--- src/rtl/fp_result_pack_fifo.sv ---
// rtl/fp_result_pack_fifo.sv - packs FP results (sign/exponent/significand/specials) into IEEE words and queues them
// FIFO of packed words plus {invalid, overflow, underflow} flags; packing happens at the push edge.
module fp_result_pack_fifo #(
    parameter int EXP_W = 8,
    parameter int MAN_W = 23,
    parameter int DEPTH = 4
) (
    input  logic                       clk,
    input  logic                       rst_n,
    input  logic                       in_valid,
    output logic                       in_ready,
    input  logic                       in_s,
    input  logic [EXP_W+1:0]           in_e,
    input  logic [MAN_W:0]             in_m,
    input  logic                       in_nan,
    input  logic                       in_inf,
    output logic                       out_valid,
    input  logic                       out_ready,
    output logic [EXP_W+MAN_W:0]       out_data,
    output logic [2:0]                 out_flags,
    output logic [$clog2(DEPTH):0]     count
);

    localparam int PW = $clog2(DEPTH);
    localparam int CW = PW + 1;
    localparam int DW = 1 + EXP_W + MAN_W;
    localparam logic [CW-1:0] FULL_CNT = CW'(DEPTH);
    localparam logic signed [EXP_W+1:0] E_MAX = {2'b00, {EXP_W{1'b1}}};

    logic [DW+2:0]   mem_q [DEPTH];
    logic [PW-1:0]   wr_ptr_q, wr_ptr_d;
    logic [PW-1:0]   rd_ptr_q, rd_ptr_d;
    logic [CW-1:0]   count_q, count_d;
    logic [DW-1:0]   pack_data;
    logic [2:0]      pack_flags;
    logic            push, pop;

    // First match wins: NaN, infinity, zero/denormal significand, then exponent range.
    always_comb begin
        pack_data  = '0;
        pack_flags = 3'b000;
        if (in_nan) begin
            pack_data  = {1'b0, {EXP_W{1'b1}}, 1'b1, {(MAN_W-1){1'b0}}};
            pack_flags = 3'b100;
        end else if (in_inf) begin
            pack_data  = {in_s, {EXP_W{1'b1}}, {MAN_W{1'b0}}};
        end else if (!in_m[MAN_W]) begin
            pack_data  = {in_s, {(EXP_W+MAN_W){1'b0}}};
            pack_flags = {2'b00, |in_m[MAN_W-1:0]};
        end else if ($signed(in_e) >= E_MAX) begin
            pack_data  = {in_s, {EXP_W{1'b1}}, {MAN_W{1'b0}}};
            pack_flags = 3'b010;
        end else if (in_e[EXP_W+1] || (in_e == '0)) begin
            pack_data  = {in_s, {(EXP_W+MAN_W){1'b0}}};
            pack_flags = 3'b001;
        end else begin
            pack_data  = {in_s, in_e[EXP_W-1:0], in_m[MAN_W-1:0]};
        end
    end

    assign in_ready  = (count_q < FULL_CNT);
    assign out_valid = (count_q != '0);
    assign push      = in_valid && in_ready;
    assign pop       = out_valid && out_ready;
    assign out_data  = mem_q[rd_ptr_q][DW-1:0];
    assign out_flags = mem_q[rd_ptr_q][DW+2:DW];
    assign count     = count_q;

    always_comb begin
        wr_ptr_d = wr_ptr_q;
        rd_ptr_d = rd_ptr_q;
        count_d  = count_q;
        if (push) begin
            wr_ptr_d = wr_ptr_q + 1'b1;
        end
        if (pop) begin
            rd_ptr_d = rd_ptr_q + 1'b1;
        end
        if (push && !pop) begin
            count_d = count_q + 1'b1;
        end else if (pop && !push) begin
            count_d = count_q - 1'b1;
        end
    end

    // Storage is cleared on reset so the head reads as zero while empty after reset.
    always_ff @(posedge clk or negedge rst_n) begin
        if (!rst_n) begin
            wr_ptr_q <= '0;
            rd_ptr_q <= '0;
            count_q  <= '0;
            for (int i = 0; i < DEPTH; i++) begin
                mem_q[i] <= '0;
            end
        end else begin
            wr_ptr_q <= wr_ptr_d;
            rd_ptr_q <= rd_ptr_d;
            count_q  <= count_d;
            if (push) begin
                mem_q[wr_ptr_q] <= {pack_flags, pack_data};
            end
        end
    end

endmodule

--- config.mk ---
export PLATFORM = asap7
export DESIGN_NAME = fp_result_pack_fifo
export DESIGN_NICKNAME = d
export VERILOG_FILES = /design/src/rtl/fp_result_pack_fifo.sv
export SDC_FILE = /design/constraint.sdc
export NUM_CORES = 1
export LEC_CHECK = 0
export BUFFER_PORTS_ARGS = -buffer_cell BUFx3_ASAP7_75t_R
export CAP_MARGIN = 20
export CORE_UTILIZATION = 40
export CORNER = BC
export CTS_CLUSTER_SIZE = 10
export DETAILED_ROUTE_END_ITERATION = 16
export PLACE_DENSITY = 0.67
export RECOVER_POWER = 25
export REMOVE_ABC_BUFFERS = 1
export SYNTH_ARGS = -nofsm -noshare
export SYNTH_HDL_FRONTEND = slang
export SYNTH_SLANG_ARGS = --single-unit
export TNS_END_PERCENT = 100
--- constraint.sdc ---
# times in ps, capacitances in fF
create_clock -name clk -period 530 [get_ports clk]
set_input_delay 0 -clock clk [delete_from_list [all_inputs] [get_ports clk]]
set_output_delay 0 -clock clk [all_outputs]
set_load 2 [all_outputs]
--- asap7_excerpts/config.mk ---
# Excerpt of asap7/config.mk
# A value set with ?= is a default, which the design's own settings replace.
export DONT_USE_CELLS          = *x1p*_ASAP7* *xp*_ASAP7*
export DONT_USE_CELLS          += SDF* ICG*
export MIN_ROUTING_LAYER       ?= M2
export MIN_CLK_ROUTING_LAYER   ?= M4
export MAX_ROUTING_LAYER       ?= M7
--- asap7_excerpts/tech.lef ---
# Excerpt of asap7/lef/asap7_tech_1x_201209.lef
LAYER M2
  TYPE ROUTING ;
  DIRECTION HORIZONTAL ;
  WIDTH 0.018 ;
  PITCH 0.045 0.036 ;
END M2
LAYER M3
  TYPE ROUTING ;
  DIRECTION VERTICAL ;
  PITCH 0.036 ;
  WIDTH 0.018 ;
END M3
LAYER M4
  TYPE ROUTING ;
  DIRECTION HORIZONTAL ;
  PITCH 0.048 ;
  WIDTH 0.024 ;
END M4
LAYER M5
  TYPE ROUTING ;
  DIRECTION VERTICAL ;
  PITCH 0.048 ;
  WIDTH 0.024 ;
END M5
LAYER M6
  TYPE ROUTING ;
  DIRECTION HORIZONTAL ;
  PITCH 0.064 ;
  WIDTH 0.032 ;
END M6
LAYER M7
  TYPE ROUTING ;
  DIRECTION VERTICAL ;
  PITCH 0.064 ;
  WIDTH 0.032 ;
  TYPE ROUTING ;
  DIRECTION VERTICAL ;
END M7
# Excerpt of asap7/lef/asap7sc7p5t_28_R_1x_220121a.lef
SITE asap7sc7p5t
  CLASS CORE ;
  SIZE 0.054 BY 0.270 ;
END asap7sc7p5t
--- asap7_excerpts/setRC.tcl ---
# Excerpt of asap7/setRC.tcl
# kohm/um and fF/um, for estimates until the routed wires are extracted.
set_layer_rc -layer M2 -resistance 4.62311E-02 -capacitance 1.84542E-01
set_layer_rc -layer M3 -resistance 3.63251E-02 -capacitance 1.53955E-01
set_layer_rc -layer M4 -resistance 2.03083E-02 -capacitance 1.89434E-01
set_layer_rc -layer M5 -resistance 1.93005E-02 -capacitance 1.71593E-01
set_layer_rc -layer M6 -resistance 1.18619E-02 -capacitance 1.76146E-01
set_layer_rc -layer M7 -resistance 1.25311E-02 -capacitance 1.47030E-01
set_wire_rc -signal -resistance 3.23151E-02 -capacitance 1.73323E-01
set_wire_rc -clock -resistance 5.13971E-02 -capacitance 1.44549E-01
--- asap7_excerpts/cells.lib ---
/* Parts of the Liberty data used for synthesis and timing (excerpt, values as in the source).
   Cells: for some kinds of gate, the type with the most total area after synthesis of the first
   run. Some cells of the worst setup path after layout of the first run are included. Some of that
   path's arcs have their delay table, with only the index points near the path's slews and loads.
   Where several tables fit an arc's edges, the slowest sets its delay; tables that set no delay on
   this path are left out. Units and nominal conditions, the same in each file, are given once.
   Everything else is left out. */
/* asap7/lib/NLDM/asap7sc7p5t_AO_RVT_FF_nldm_211120.lib.gz */
library (asap7sc7p5t_AO_RVT_FF_nldm_211120) {
  delay_model : table_lookup;
  capacitive_load_unit (1,ff);
  leakage_power_unit : "1pW";
  time_unit : "1ps";
  voltage_unit : "1V";
  nom_temperature : 0;
  nom_voltage : 0.77;
  operating_conditions (PVT_0P77V_0C) {
    process : 1;
    temperature : 0;
    voltage : 0.77;
  }
  lu_table_template (delay_template_7x7_x1) {
    variable_1 : input_net_transition;
    variable_2 : total_output_net_capacitance;
  }
  cell (AO21x1_ASAP7_75t_R) {
    area : 0.08748;
    leakage_power () {
      value : 82.0151;
    }
    pin (Y) {
      direction : output;
      function : "(A1 * A2) + (B)";
      max_capacitance : 46.08;
    }
    pin (A1) {
      direction : input;
      capacitance : 0.620008;
      rise_capacitance : 0.620008;
      fall_capacitance : 0.611597;
    }
    pin (A2) {
      direction : input;
      capacitance : 0.634173;
      rise_capacitance : 0.634173;
      fall_capacitance : 0.634001;
    }
    pin (B) {
      direction : input;
      capacitance : 0.634463;
      rise_capacitance : 0.626818;
      fall_capacitance : 0.634463;
    }
  }
  cell (AOI22x1_ASAP7_75t_R) {
    area : 0.1458;
    pin (Y) {
      direction : output;
      function : "(!A1 * !B1) + (!A1 * !B2) + (!A2 * !B1) + (!A2 * !B2)";
      max_capacitance : 46.08;
      timing () {
        related_pin : "B1";
        timing_sense : negative_unate;
        timing_type : combinational;
        when : "(!A1 * A2 * B2)";
        cell_rise (delay_template_7x7_x1) {
          index_1 ("10, 20, 40");
          index_2 ("0.72, 1.44");
          values ( \
            "10.5773, 12.4419", \
            "12.6833, 14.7445", \
            "15.7451, 18.2002" \
          );
        }
      }
    }
    pin (A1) {
      direction : input;
      capacitance : 1.19891;
      rise_capacitance : 1.19891;
      fall_capacitance : 1.18192;
    }
    pin (A2) {
      direction : input;
      capacitance : 1.33496;
      rise_capacitance : 1.33496;
      fall_capacitance : 1.33453;
    }
    pin (B1) {
      direction : input;
      capacitance : 1.10319;
      rise_capacitance : 1.10246;
      fall_capacitance : 1.10319;
    }
    pin (B2) {
      direction : input;
      capacitance : 1.24856;
      rise_capacitance : 1.23395;
      fall_capacitance : 1.24856;
    }
  }
}
/* asap7/lib/NLDM/asap7sc7p5t_INVBUF_RVT_FF_nldm_220122.lib.gz */
library (asap7sc7p5t_INVBUF_RVT_FF_nldm_211120) {
  lu_table_template (delay_template_7x7_x1) {
    variable_1 : input_net_transition;
    variable_2 : total_output_net_capacitance;
  }
  cell (BUFx2_ASAP7_75t_R) {
    area : 0.0729;
    pin (Y) {
      direction : output;
      function : "A";
      max_capacitance : 92.16;
      timing () {
        related_pin : "A";
        timing_sense : positive_unate;
        timing_type : combinational;
        cell_rise (delay_template_7x7_x1) {
          index_1 ("20, 40, 80");
          index_2 ("1.44, 2.88");
          values ( \
            "17.1077, 19.4002", \
            "20.8177, 23.184", \
            "25.6039, 28.1015" \
          );
        }
        cell_fall (delay_template_7x7_x1) {
          index_1 ("10, 20, 40");
          index_2 ("5.76, 11.52");
          values ( \
            "21.0313, 27.9712", \
            "24.1683, 31.066", \
            "29.1814, 36.1697" \
          );
        }
      }
    }
    pin (A) {
      direction : input;
      capacitance : 0.577042;
      rise_capacitance : 0.577042;
      fall_capacitance : 0.576706;
    }
  }
}
/* asap7/lib/NLDM/asap7sc7p5t_OA_RVT_FF_nldm_211120.lib.gz */
library (asap7sc7p5t_OA_RVT_FF_nldm_211120) {
  lu_table_template (delay_template_7x7_x1) {
    variable_1 : input_net_transition;
    variable_2 : total_output_net_capacitance;
  }
  cell (OA211x2_ASAP7_75t_R) {
    area : 0.11664;
    pin (Y) {
      direction : output;
      function : "(A1 * B * C) + (A2 * B * C)";
      max_capacitance : 92.16;
      timing () {
        related_pin : "C";
        timing_sense : positive_unate;
        timing_type : combinational;
        when : "(A1 * A2 * B)";
        cell_fall (delay_template_7x7_x1) {
          index_1 ("80, 160");
          index_2 ("1.44, 2.88");
          values ( \
            "51.105, 54.2167", \
            "68.6112, 72.0345" \
          );
        }
      }
    }
    pin (A1) {
      direction : input;
      capacitance : 0.541166;
      rise_capacitance : 0.536639;
      fall_capacitance : 0.541166;
    }
    pin (A2) {
      direction : input;
      capacitance : 0.570419;
      rise_capacitance : 0.570067;
      fall_capacitance : 0.570419;
    }
    pin (B) {
      direction : input;
      capacitance : 0.437017;
      rise_capacitance : 0.437017;
      fall_capacitance : 0.430291;
    }
    pin (C) {
      direction : input;
      capacitance : 0.447261;
      rise_capacitance : 0.447261;
      fall_capacitance : 0.439142;
    }
  }
}
/* asap7/lib/NLDM/asap7sc7p5t_SIMPLE_RVT_FF_nldm_211120.lib.gz */
library (asap7sc7p5t_SIMPLE_RVT_FF_nldm_250407) {
  lu_table_template (delay_template_7x7) {
    variable_1 : input_net_transition;
    variable_2 : total_output_net_capacitance;
  }
  cell (AND4x1_ASAP7_75t_R) {
    area : 0.10206;
    pin (Y) {
      direction : output;
      function : "(A * B * C * D)";
      max_capacitance : 46.08;
      timing () {
        related_pin : "B";
        timing_sense : positive_unate;
        timing_type : combinational;
        cell_fall (delay_template_7x7) {
          index_1 ("20, 40, 80");
          index_2 ("11.52, 23.04, 46.08");
          values ( \
            "41.0276, 67.6652, 120.873", \
            "44.9428, 71.5675, 124.785", \
            "50.1189, 76.7966, 129.995" \
          );
        }
      }
    }
    pin (A) {
      direction : input;
      capacitance : 0.65759;
      rise_capacitance : 0.656388;
      fall_capacitance : 0.65759;
    }
    pin (B) {
      direction : input;
      capacitance : 0.613859;
      rise_capacitance : 0.613859;
      fall_capacitance : 0.603316;
    }
    pin (C) {
      direction : input;
      capacitance : 0.612111;
      rise_capacitance : 0.612111;
      fall_capacitance : 0.600632;
    }
    pin (D) {
      direction : input;
      capacitance : 0.630056;
      rise_capacitance : 0.630056;
      fall_capacitance : 0.617848;
    }
  }
  cell (NAND2x1_ASAP7_75t_R) {
    area : 0.08748;
    cell_leakage_power : 73.0228;
    leakage_power () {
      value : 73.0228;
    }
    pin (Y) {
      direction : output;
      function : "(!A) + (!B)";
      max_capacitance : 46.08;
    }
    pin (A) {
      direction : input;
      capacitance : 1.07898;
      rise_capacitance : 1.07898;
      fall_capacitance : 1.04531;
    }
    pin (B) {
      direction : input;
      capacitance : 1.08055;
      rise_capacitance : 1.07894;
      fall_capacitance : 1.08055;
    }
  }
  cell (NOR2x1_ASAP7_75t_R) {
    area : 0.08748;
    cell_leakage_power : 45.8729;
    leakage_power () {
      value : 45.8729;
    }
    pin (Y) {
      direction : output;
      function : "(!A * !B)";
      max_capacitance : 46.08;
    }
    pin (A) {
      direction : input;
      capacitance : 1.08944;
      rise_capacitance : 1.05275;
      fall_capacitance : 1.08944;
    }
    pin (B) {
      direction : input;
      capacitance : 1.10419;
      rise_capacitance : 1.10419;
      fall_capacitance : 1.10223;
    }
  }
}
/* asap7/lib/NLDM/asap7sc7p5t_SEQ_RVT_FF_nldm_220123.lib */
library (asap7sc7p5t_SEQ_RVT_FF_nldm_220123) {
  lu_table_template (delay_template_7x7) {
    variable_1 : input_net_transition;
    variable_2 : total_output_net_capacitance;
  }
  cell (DFFASRHQNx1_ASAP7_75t_R) {
    area : 0.37908;
    leakage_power () {
      value : 190.671;
    }
    pin (QN) {
      direction : output;
      function : "IQN";
      max_capacitance : 46.08;
      timing () {
        related_pin : "CLK";
        timing_sense : non_unate;
        timing_type : rising_edge;
        cell_fall (delay_template_7x7) {
          index_1 ("10, 20, 40");
          index_2 ("11.52, 23.04, 46.08");
          values ( \
            "73.4601, 101.169, 154.744", \
            "76.2625, 103.966, 157.508", \
            "80.4174, 108.155, 161.747" \
          );
        }
      }
    }
    pin (CLK) {
      direction : input;
      capacitance : 0.503152;
      rise_capacitance : 0.503152;
      fall_capacitance : 0.502958;
    }
    pin (D) {
      direction : input;
      capacitance : 0.623429;
      rise_capacitance : 0.623429;
      fall_capacitance : 0.620511;
    }
    pin (RESETN) {
      direction : input;
      capacitance : 0.802909;
      rise_capacitance : 0.802909;
      fall_capacitance : 0.800303;
    }
    pin (SETN) {
      direction : input;
      capacitance : 1.16446;
      rise_capacitance : 1.16211;
      fall_capacitance : 1.16446;
    }
    ff (IQN,IQNN) {
      clear : "!SETN";
      clocked_on : "CLK";
      next_state : "!D";
      preset : "!RESETN";
    }
  }
}
# Use of the excerpt's cells after synthesis of the first run
[synth_cell_usage]
columns = ["cell", "count", "area_um2"]
rows = [
  ["DFFASRHQNx1", 147, 55.725],
  ["NAND2x1", 93, 8.136],
  ["AO21x1", 85, 7.436],
  ["NOR2x1", 68, 5.949],
  ["AOI22x1", 32, 4.666],
  ["OA211x2", 38, 4.432],
  ["BUFx2", 39, 2.843],
  ["AND4x1", 5, 0.510],
  ["types not in the excerpt (29)", 294, 26.200],
  ["all cells", 801, 115.896],
]

# Worst setup path after layout of the first run, arc by arc
# With extracted wires. A load is pins plus wire; the timer also models wire resistance, so a delay can differ from the table's value at that load.
[layout_path_start]
kind = "register to register"
launch_clk_at_ps = 62.0
[layout_path_arcs]
columns = ["cell", "pins", "edge_in_out", "wire_delay_in_ps", "input_slew_ps", "fanout", "output_load_fF", "cell_delay_ps"]
rows = [
  ["DFFASRHQNx1", "CLK->QN", "rise->fall", 0.0, 11.7, 11, 12.48, 75.9],
  ["AND4x1", "B->Y", "fall->fall", 0.8, 74.5, 30, 28.17, 79.1],
  ["OA211x2", "C->Y", "fall->fall", 9.7, 159.5, 1, 1.01, 67.5],
  ["BUFx2", "A->Y", "fall->fall", 0.1, 14.5, 8, 10.31, 27.4],
  ["AOI22x1", "B1->Y", "fall->rise", 1.1, 30.5, 1, 0.66, 14.1],
  ["BUFx2", "A->Y", "rise->rise", 0.1, 26.2, 1, 0.68, 17.0],
]
[layout_capture]
t_arrival_ps = 354.9
t_required_ps = 577.8
slack_ps = 222.9

==> results of run 1 <==
flip-flops by register name, indices dropped and copies added, names as in the netlist:
| name | flops |
|---|---|
| count | 3 |
| mem_q | 140 |
| rd_ptr_q | 2 |
| wr_ptr_q | 2 |
cells in the final DEF, fill, tap and decap left out, drive strengths merged:
cell type | Yosys | final
BUF | 61 | 285
DFFASRHQN | 147 | 147
TIEHI | 1 | 147
AO21 | 128 | 128
NAND2 | 94 | 94
INV | 85 | 94
NOR2 | 69 | 69
OA21 | 48 | 48
OA211 | 38 | 38
AOI22 | 32 | 32
AND2 | 30 | 30
AND4 | 30 | 30
OR3 | 7 | 7
OR4 | 4 | 4
AO22 | 4 | 4
AOI21 | 3 | 3
AND3 | 3 | 3
OR5 | 3 | 3
XNOR2 | 3 | 3
OR2 | 2 | 2
OA22 | 2 | 2
NAND3 | 2 | 2
NOR3 | 1 | 1
OA33 | 1 | 1
XOR2 | 1 | 1
AND5 | 1 | 1
FA | 1 | 1
critical path, delay by kind of cell, from the launching register on:
| kind | cells | cell delay (ps) |
|---|---|---|
| compound gates | 2 | 82 |
| simple gates | 1 | 79 |
| flops | 1 | 76 |
| buf+inv | 2 | 44 |
power by group:
| group | switching [W] | total [W] | internal [W] |
|---|---|---|---|
| Combinational | 0.000488 | 0.00112 | 0.000628 |
| Clock | 0.000173 | 0.000409 | 0.000236 |
| Sequential | 0.000147 | 0.000797 | 0.000649 |
| Total | 0.000808 | 0.00232 | 0.00151 |
through the flow:
stage	setup WS (ps)	power [W]
global placement	254	0.00186
CTS	225	0.00233
global route	213	0.00240
finish	223	0.00232
detailed placement	252	0.00187
floorplan	74.2	0.00169
worst max-delay path by stage:
| stage | end | cells past startpoint | start | slack [ps] |
|---|---|---|---|---|
| 6_report | mem_q[27]$_DFFE_PN0P_ | 5 | count[2]$_DFFE_PN0P_ | 223 |
| 4_1_cts | out_data[2] | 7 | rd_ptr_q[0]$_DFFE_PN0P_ | 225 |
| 3_3_place_gp | mem_q[76]$_DFFE_PN0P_ | 4 | count[2]$_DFFE_PN0P_ | 254 |
| 3_5_place_dp | mem_q[84]$_DFFE_PN0P_ | 4 | count[2]$_DFFE_PN0P_ | 252 |
| 5_1_grt | out_data[4] | 7 | rd_ptr_q[0]$_DFFE_PN0P_ | 213 |
| 2_1_floorplan | rd_ptr_q[0]$_DFFE_PN0P_ | 1 | rd_ptr_q[0]$_DFFE_PN0P_ | 74 |
layout make-up:
cell class,instances,share of cell area (%)
Clock inverter,9,0.558
Clock buffer,23,2.96
Inverter,85,2.54
Multi-Input combinational cell,507,34.9
Timing Repair Buffer,262,14.1
Tap cell,124,2.47
Tie cell,147,4.40
Sequential cell,147,38.1
routing by layer:
metal / routed length (microns) / track usage [%]
M7: 0 / 0
M6: 0 / 0
M5: 73 / 2.37
M3: 1310 / 18.2
M4: 211 / 2.11
M2: 930 / 19.5
kinds of logic (layout without fill, tap and decap cells):
kind of cell | after synthesis | count (layout) | synth area share (%)
other | 1 | 147 | 0.0377
flip-flops | 147 | 147 | 48.1
buffers and inverters | 146 | 379 | 7.90
AND/OR/NAND/NOR | 246 | 246 | 19.8
adder cells (fa/ha/maj) | 1 | 1 | 0.176
XOR/XNOR | 4 | 4 | 0.554
AO/OA/AOI/OAI | 256 | 256 | 23.4
==> results.ini, run 1 <==
[grt]
grt_use_total_pct=8.63
grt_pass1_wl_mm=4.02
grt_max_degree=145
grt_pass1_vias=8060
grt-ovfl-total=0

[synthesis]
yosysWarnings=1
syn_area_per_cell_sq_um=0.145
ys_seq_area_share_pct=48.1
synth_common_cells=DFFASRHQNx1, NAND2x1, AO21x1, INVx1, NOR2x1
synth_area_leader_cell=DFFASRHQNx1
synth.most_common_cell=DFFASRHQNx1
synth_area_leaders=DFFASRHQNx1, NAND2x1, AO21x1
synth_cells=801
ys.flop_type=DFFASRHQNx1
netlist_area_sq_um=116
async_reset_ff_share_pct=100
synth-seq-cells=147
synth_cell_types=37
synth_top_area_share_pct=48.1

[sta]
finalCritPeriodShare_pct=58.0
max_slew_margin_pct=2.12
setup_viol=0
tns_ps=0
period_minus_slack_ps=307
drv_slew=0
holdWs_ps=2.23
fin_skew_ps=3.30
worstMarginPinSlew_ps=313
rsz0062_at_grt=no
final_hold_viol_count=0
fmax_ghz=3.26

[status]
status=completed

[setup_path]
cp-start-kind=flip-flop
endpoint_kind=flip-flop
r2r-start=count[2]$_DFFE_PN0P_
path_common_cell=BUFx2
rrSetupSlack_ps=223
slowest_stage=AND4x1
cp_data_required_time_ps=578
worstPathCellList=AND4x1 -> OA211x2 -> BUFx2 -> AOI22x1 -> BUFx2
reg2reg_to=mem_q[27]$_DFFE_PN0P_
cp_slowest_stage_delay_ps=79
crit_type=flip-flop to flip-flop
path_max_fanout=30
worstRegToRegCells=5
worstPathArrival_ps=355

[min_path]
hold_depth=6
whs_endpoint=mem_q[54]$_DFFE_PN0P_
hold_path_class=primary input to flip-flop
hold_start=in_m[19]

[routing]
antenna_left=0
wirelength_mm=2.53
drc=0
dr.pass1.iters=5
drtIter0Drc=191
num_vias=8773
routed_via_density=6.73
post_drt_wl_per_cell_microns=1.94

[flow_run]
maxCapViolCount=0

[pwr]
max-vdd-ir-drop_v=0.00463
power.leakage_nw=76.0
power_density_nw_per_um2=15900

[place]
io_buffers=80
placedInstanceArea_sq_um=129
place_inst=1101
place_congestion=0.536
place_hpwl_mm=1.54

[die]
die_x_microns=19.0
core-area_sq_um=284
initial_core_util_pct=40.8
rows=62
io_pins=81
dieArea_sq_um=362
die_h_microns=19.0

[layout]
drive_gt1_share_pct=41.8
fill_cells=1420
seq_area_sq_um=55.7
diodes=0
final_cells=1304
areaGrowthSynthToFinish_pct=26.1
design_area_sq_um=146
layout.nets=1209
multi_input_area_sq_um=51.0
fin_util_pct=51.5

[clock_tree]
cts_resized=0
cts_inserted_buffers=17
cts_tree=done
postCtsSetupBuffers=0
h-tree-depth=4
clk_pin_slew_ps=12
clockBufferDepth=2
clk_latency_ps=62
cts_sinks=147
clockRootBuffer=BUFx4
hold_buffers=162

(Power assumes the default switching activity.)
==> run 2: changes to the inputs <==
==> constraint.sdc (replaced) <==
# times in ps, capacitances in fF
create_clock -name clk -period 310 [get_ports clk]
set_input_delay 0 -clock clk [delete_from_list [all_inputs] [get_ports clk]]
set_output_delay 0 -clock clk [all_outputs]
set_load 2 [all_outputs]
==> results.ini, run 2 (same netlist as run 1, synthesis figures left out) <==
[place]
place_ws_ps=89.0
placedInstanceArea_sq_um=129
io_buffers=80
place_hpwl_mm=1.61
place_congestion=0.528

[setup_path]
cp_data_required_time_ps=310
slowest_stage=DFFASRHQNx1
worstRegToRegCells=5
startpoint=rd_ptr_q[0]$_DFFE_PN0P_
crit_family=flip-flops
cp-start-kind=flip-flop
worstPathArrival_ps=295
endpoint_kind=output port
crit_buf_inv=2
crit_type=flip-flop to output port
path_max_fanout=96
reg2reg_to=mem_q[26]$_DFFE_PN0P_
r2r-start=wr_ptr_q[0]$_DFFE_PN0P_
cp_slowest_stage_delay_ps=46
worstPathCellList=BUFx6f -> NAND2x1 -> OA211x2 -> AO21x1 -> BUFx3
rrSetupSlack_ps=68

[clock_tree]
hold_buffers=148
clk_latency_ps=62
postCtsSetupBuffers=0
clk_pin_slew_ps=14
cts_sinks=147
clockRootBuffer=BUFx4
cts_resized=0
cts_inserted_buffers=17
clockBufferDepth=2
h-tree-depth=4
cts_tree=done

[sta]
fmax_ghz=3.39
max_slew_margin_pct=26.0
period_minus_slack_ps=295
setup_viol=0
final_hold_viol_count=0
worstMarginPinSlew_ps=237
drv_slew=0
setup_ws_ps=14.8
finalCritPeriodShare_pct=95.2
fin_skew_ps=3.47
rsz0062_at_grt=no

[routing]
wirelength_mm=2.62
routed_via_density=6.85
drtIter0Drc=245
m3WireLength_mm=1.33
wl_m4_microns=246
dr.pass1.iters=4
antenna_left=0
post_drt_wl_per_cell_microns=2.04
num_vias=8783
m2_length_microns=957
drc=0

[die]
die_x_microns=19.0
rows=62
initial_core_util_pct=40.8
die_h_microns=19.0
io_pins=81
core-area_sq_um=284
dieArea_sq_um=362

[min_path]
hold_path_class=primary input to flip-flop
whs_endpoint=mem_q[104]$_DFFE_PN0P_
hold_depth=6
hold_start=in_nan

[grt]
grt_pass1_vias=7963
grt-ovfl-total=0
grt_max_degree=97
grt_use_total_pct=8.86
grt_pass1_wl_mm=4.11

[layout]
drive_gt1_share_pct=40.7
fin_util_pct=50.9
largest_reg_flops=140
diodes=0
final_common_cell=BUFx2
final_cell_mix=BUFx2, DFFASRHQNx1, TIEHIx1, NAND2x1, BUFx3
design_area_sq_um=144
areaGrowthSynthToFinish_pct=24.7
regMostFlops=mem_q
layout.nets=1190

[pwr]
max-vdd-ir-drop_v=0.00769
power.leakage_nw=75.3
finalPower_w=0.00392
power_density_nw_per_um2=27100

[flow_run]
maxCapViolCount=0

[status]
status=completed

[run 2: cell types whose count changed in the layout (fill, tap and decap cells not counted)]
cell and change:
BUFx10 -1, INVx3 +2, BUFx3 +1, BUFx2 -23, INVx5 -1, BUFx6f +2, INVx4 +1, BUFx8 -2
[run 2: worst max path at each step]
stage	slack, ps	end	cells past startpoint
floorplan	-146	rd_ptr_q[0]$_DFFE_PN0P_	1
global placement	92	mem_q[30]$_DFFE_PN0P_	4
detailed placement	89	mem_q[27]$_DFFE_PN0P_	4
CTS	55	out_flags[0]	5
global route	29	out_data[24]	5
finish	15	out_data[24]	5
[run 2: area by class of cell]
class | instances | area (sq um)
Timing Repair Buffer | 243 | 19.2
Inverter | 85 | 3.72
Clock buffer | 19 | 3.83
Sequential cell | 147 | 55.7
Multi-Input combinational cell | 507 | 51.0
Clock inverter | 11 | 0.948
Tap cell | 124 | 3.62
Tie cell | 147 | 6.43
Fill cell | 1459 | 139
[run 2: through the flow]
stage / TNS (ps) / hold slack [ps] / cells
floorplan: -5129 / -16.9 / 886
global placement: 0 / 13.1 / 1104
detailed placement: 0 / 13.2 / 1104
CTS: 0 / 0.183 / 1282
global route: 0 / 0.799 / 1283
finish: 0 / 1.48 / 1283
[run 2: worst register-to-register path, stage by stage (launching register included)]
cell and delay (ps):
DFFASRHQNx1 53, INVx1 22, AND4x1 52, OA211x2 67, AOI22x1 18, BUFx2 17
[run 2: power by group]
part / switching (W) / internal (W)
sequential: 0.000235 / 0.00111
combinational: 0.000850 / 0.00106
clock: 0.000300 / 0.000368
[run 2: routing by layer]
| metal | share of wire [%] | vias up | GRT usage (%) |
|---|---|---|---|
| M6 | 0 | 0 | 0 |
| M3 | 51 | 563 | 18.3 |
| M2 | 37 | 4904 | 20.9 |
| M5 | 3.1 | 0 | 2.64 |
| M7 | 0 | - | 0 |
| M4 | 9.4 | 78 | 1.49 |
| M1 | - | 3238 | - |
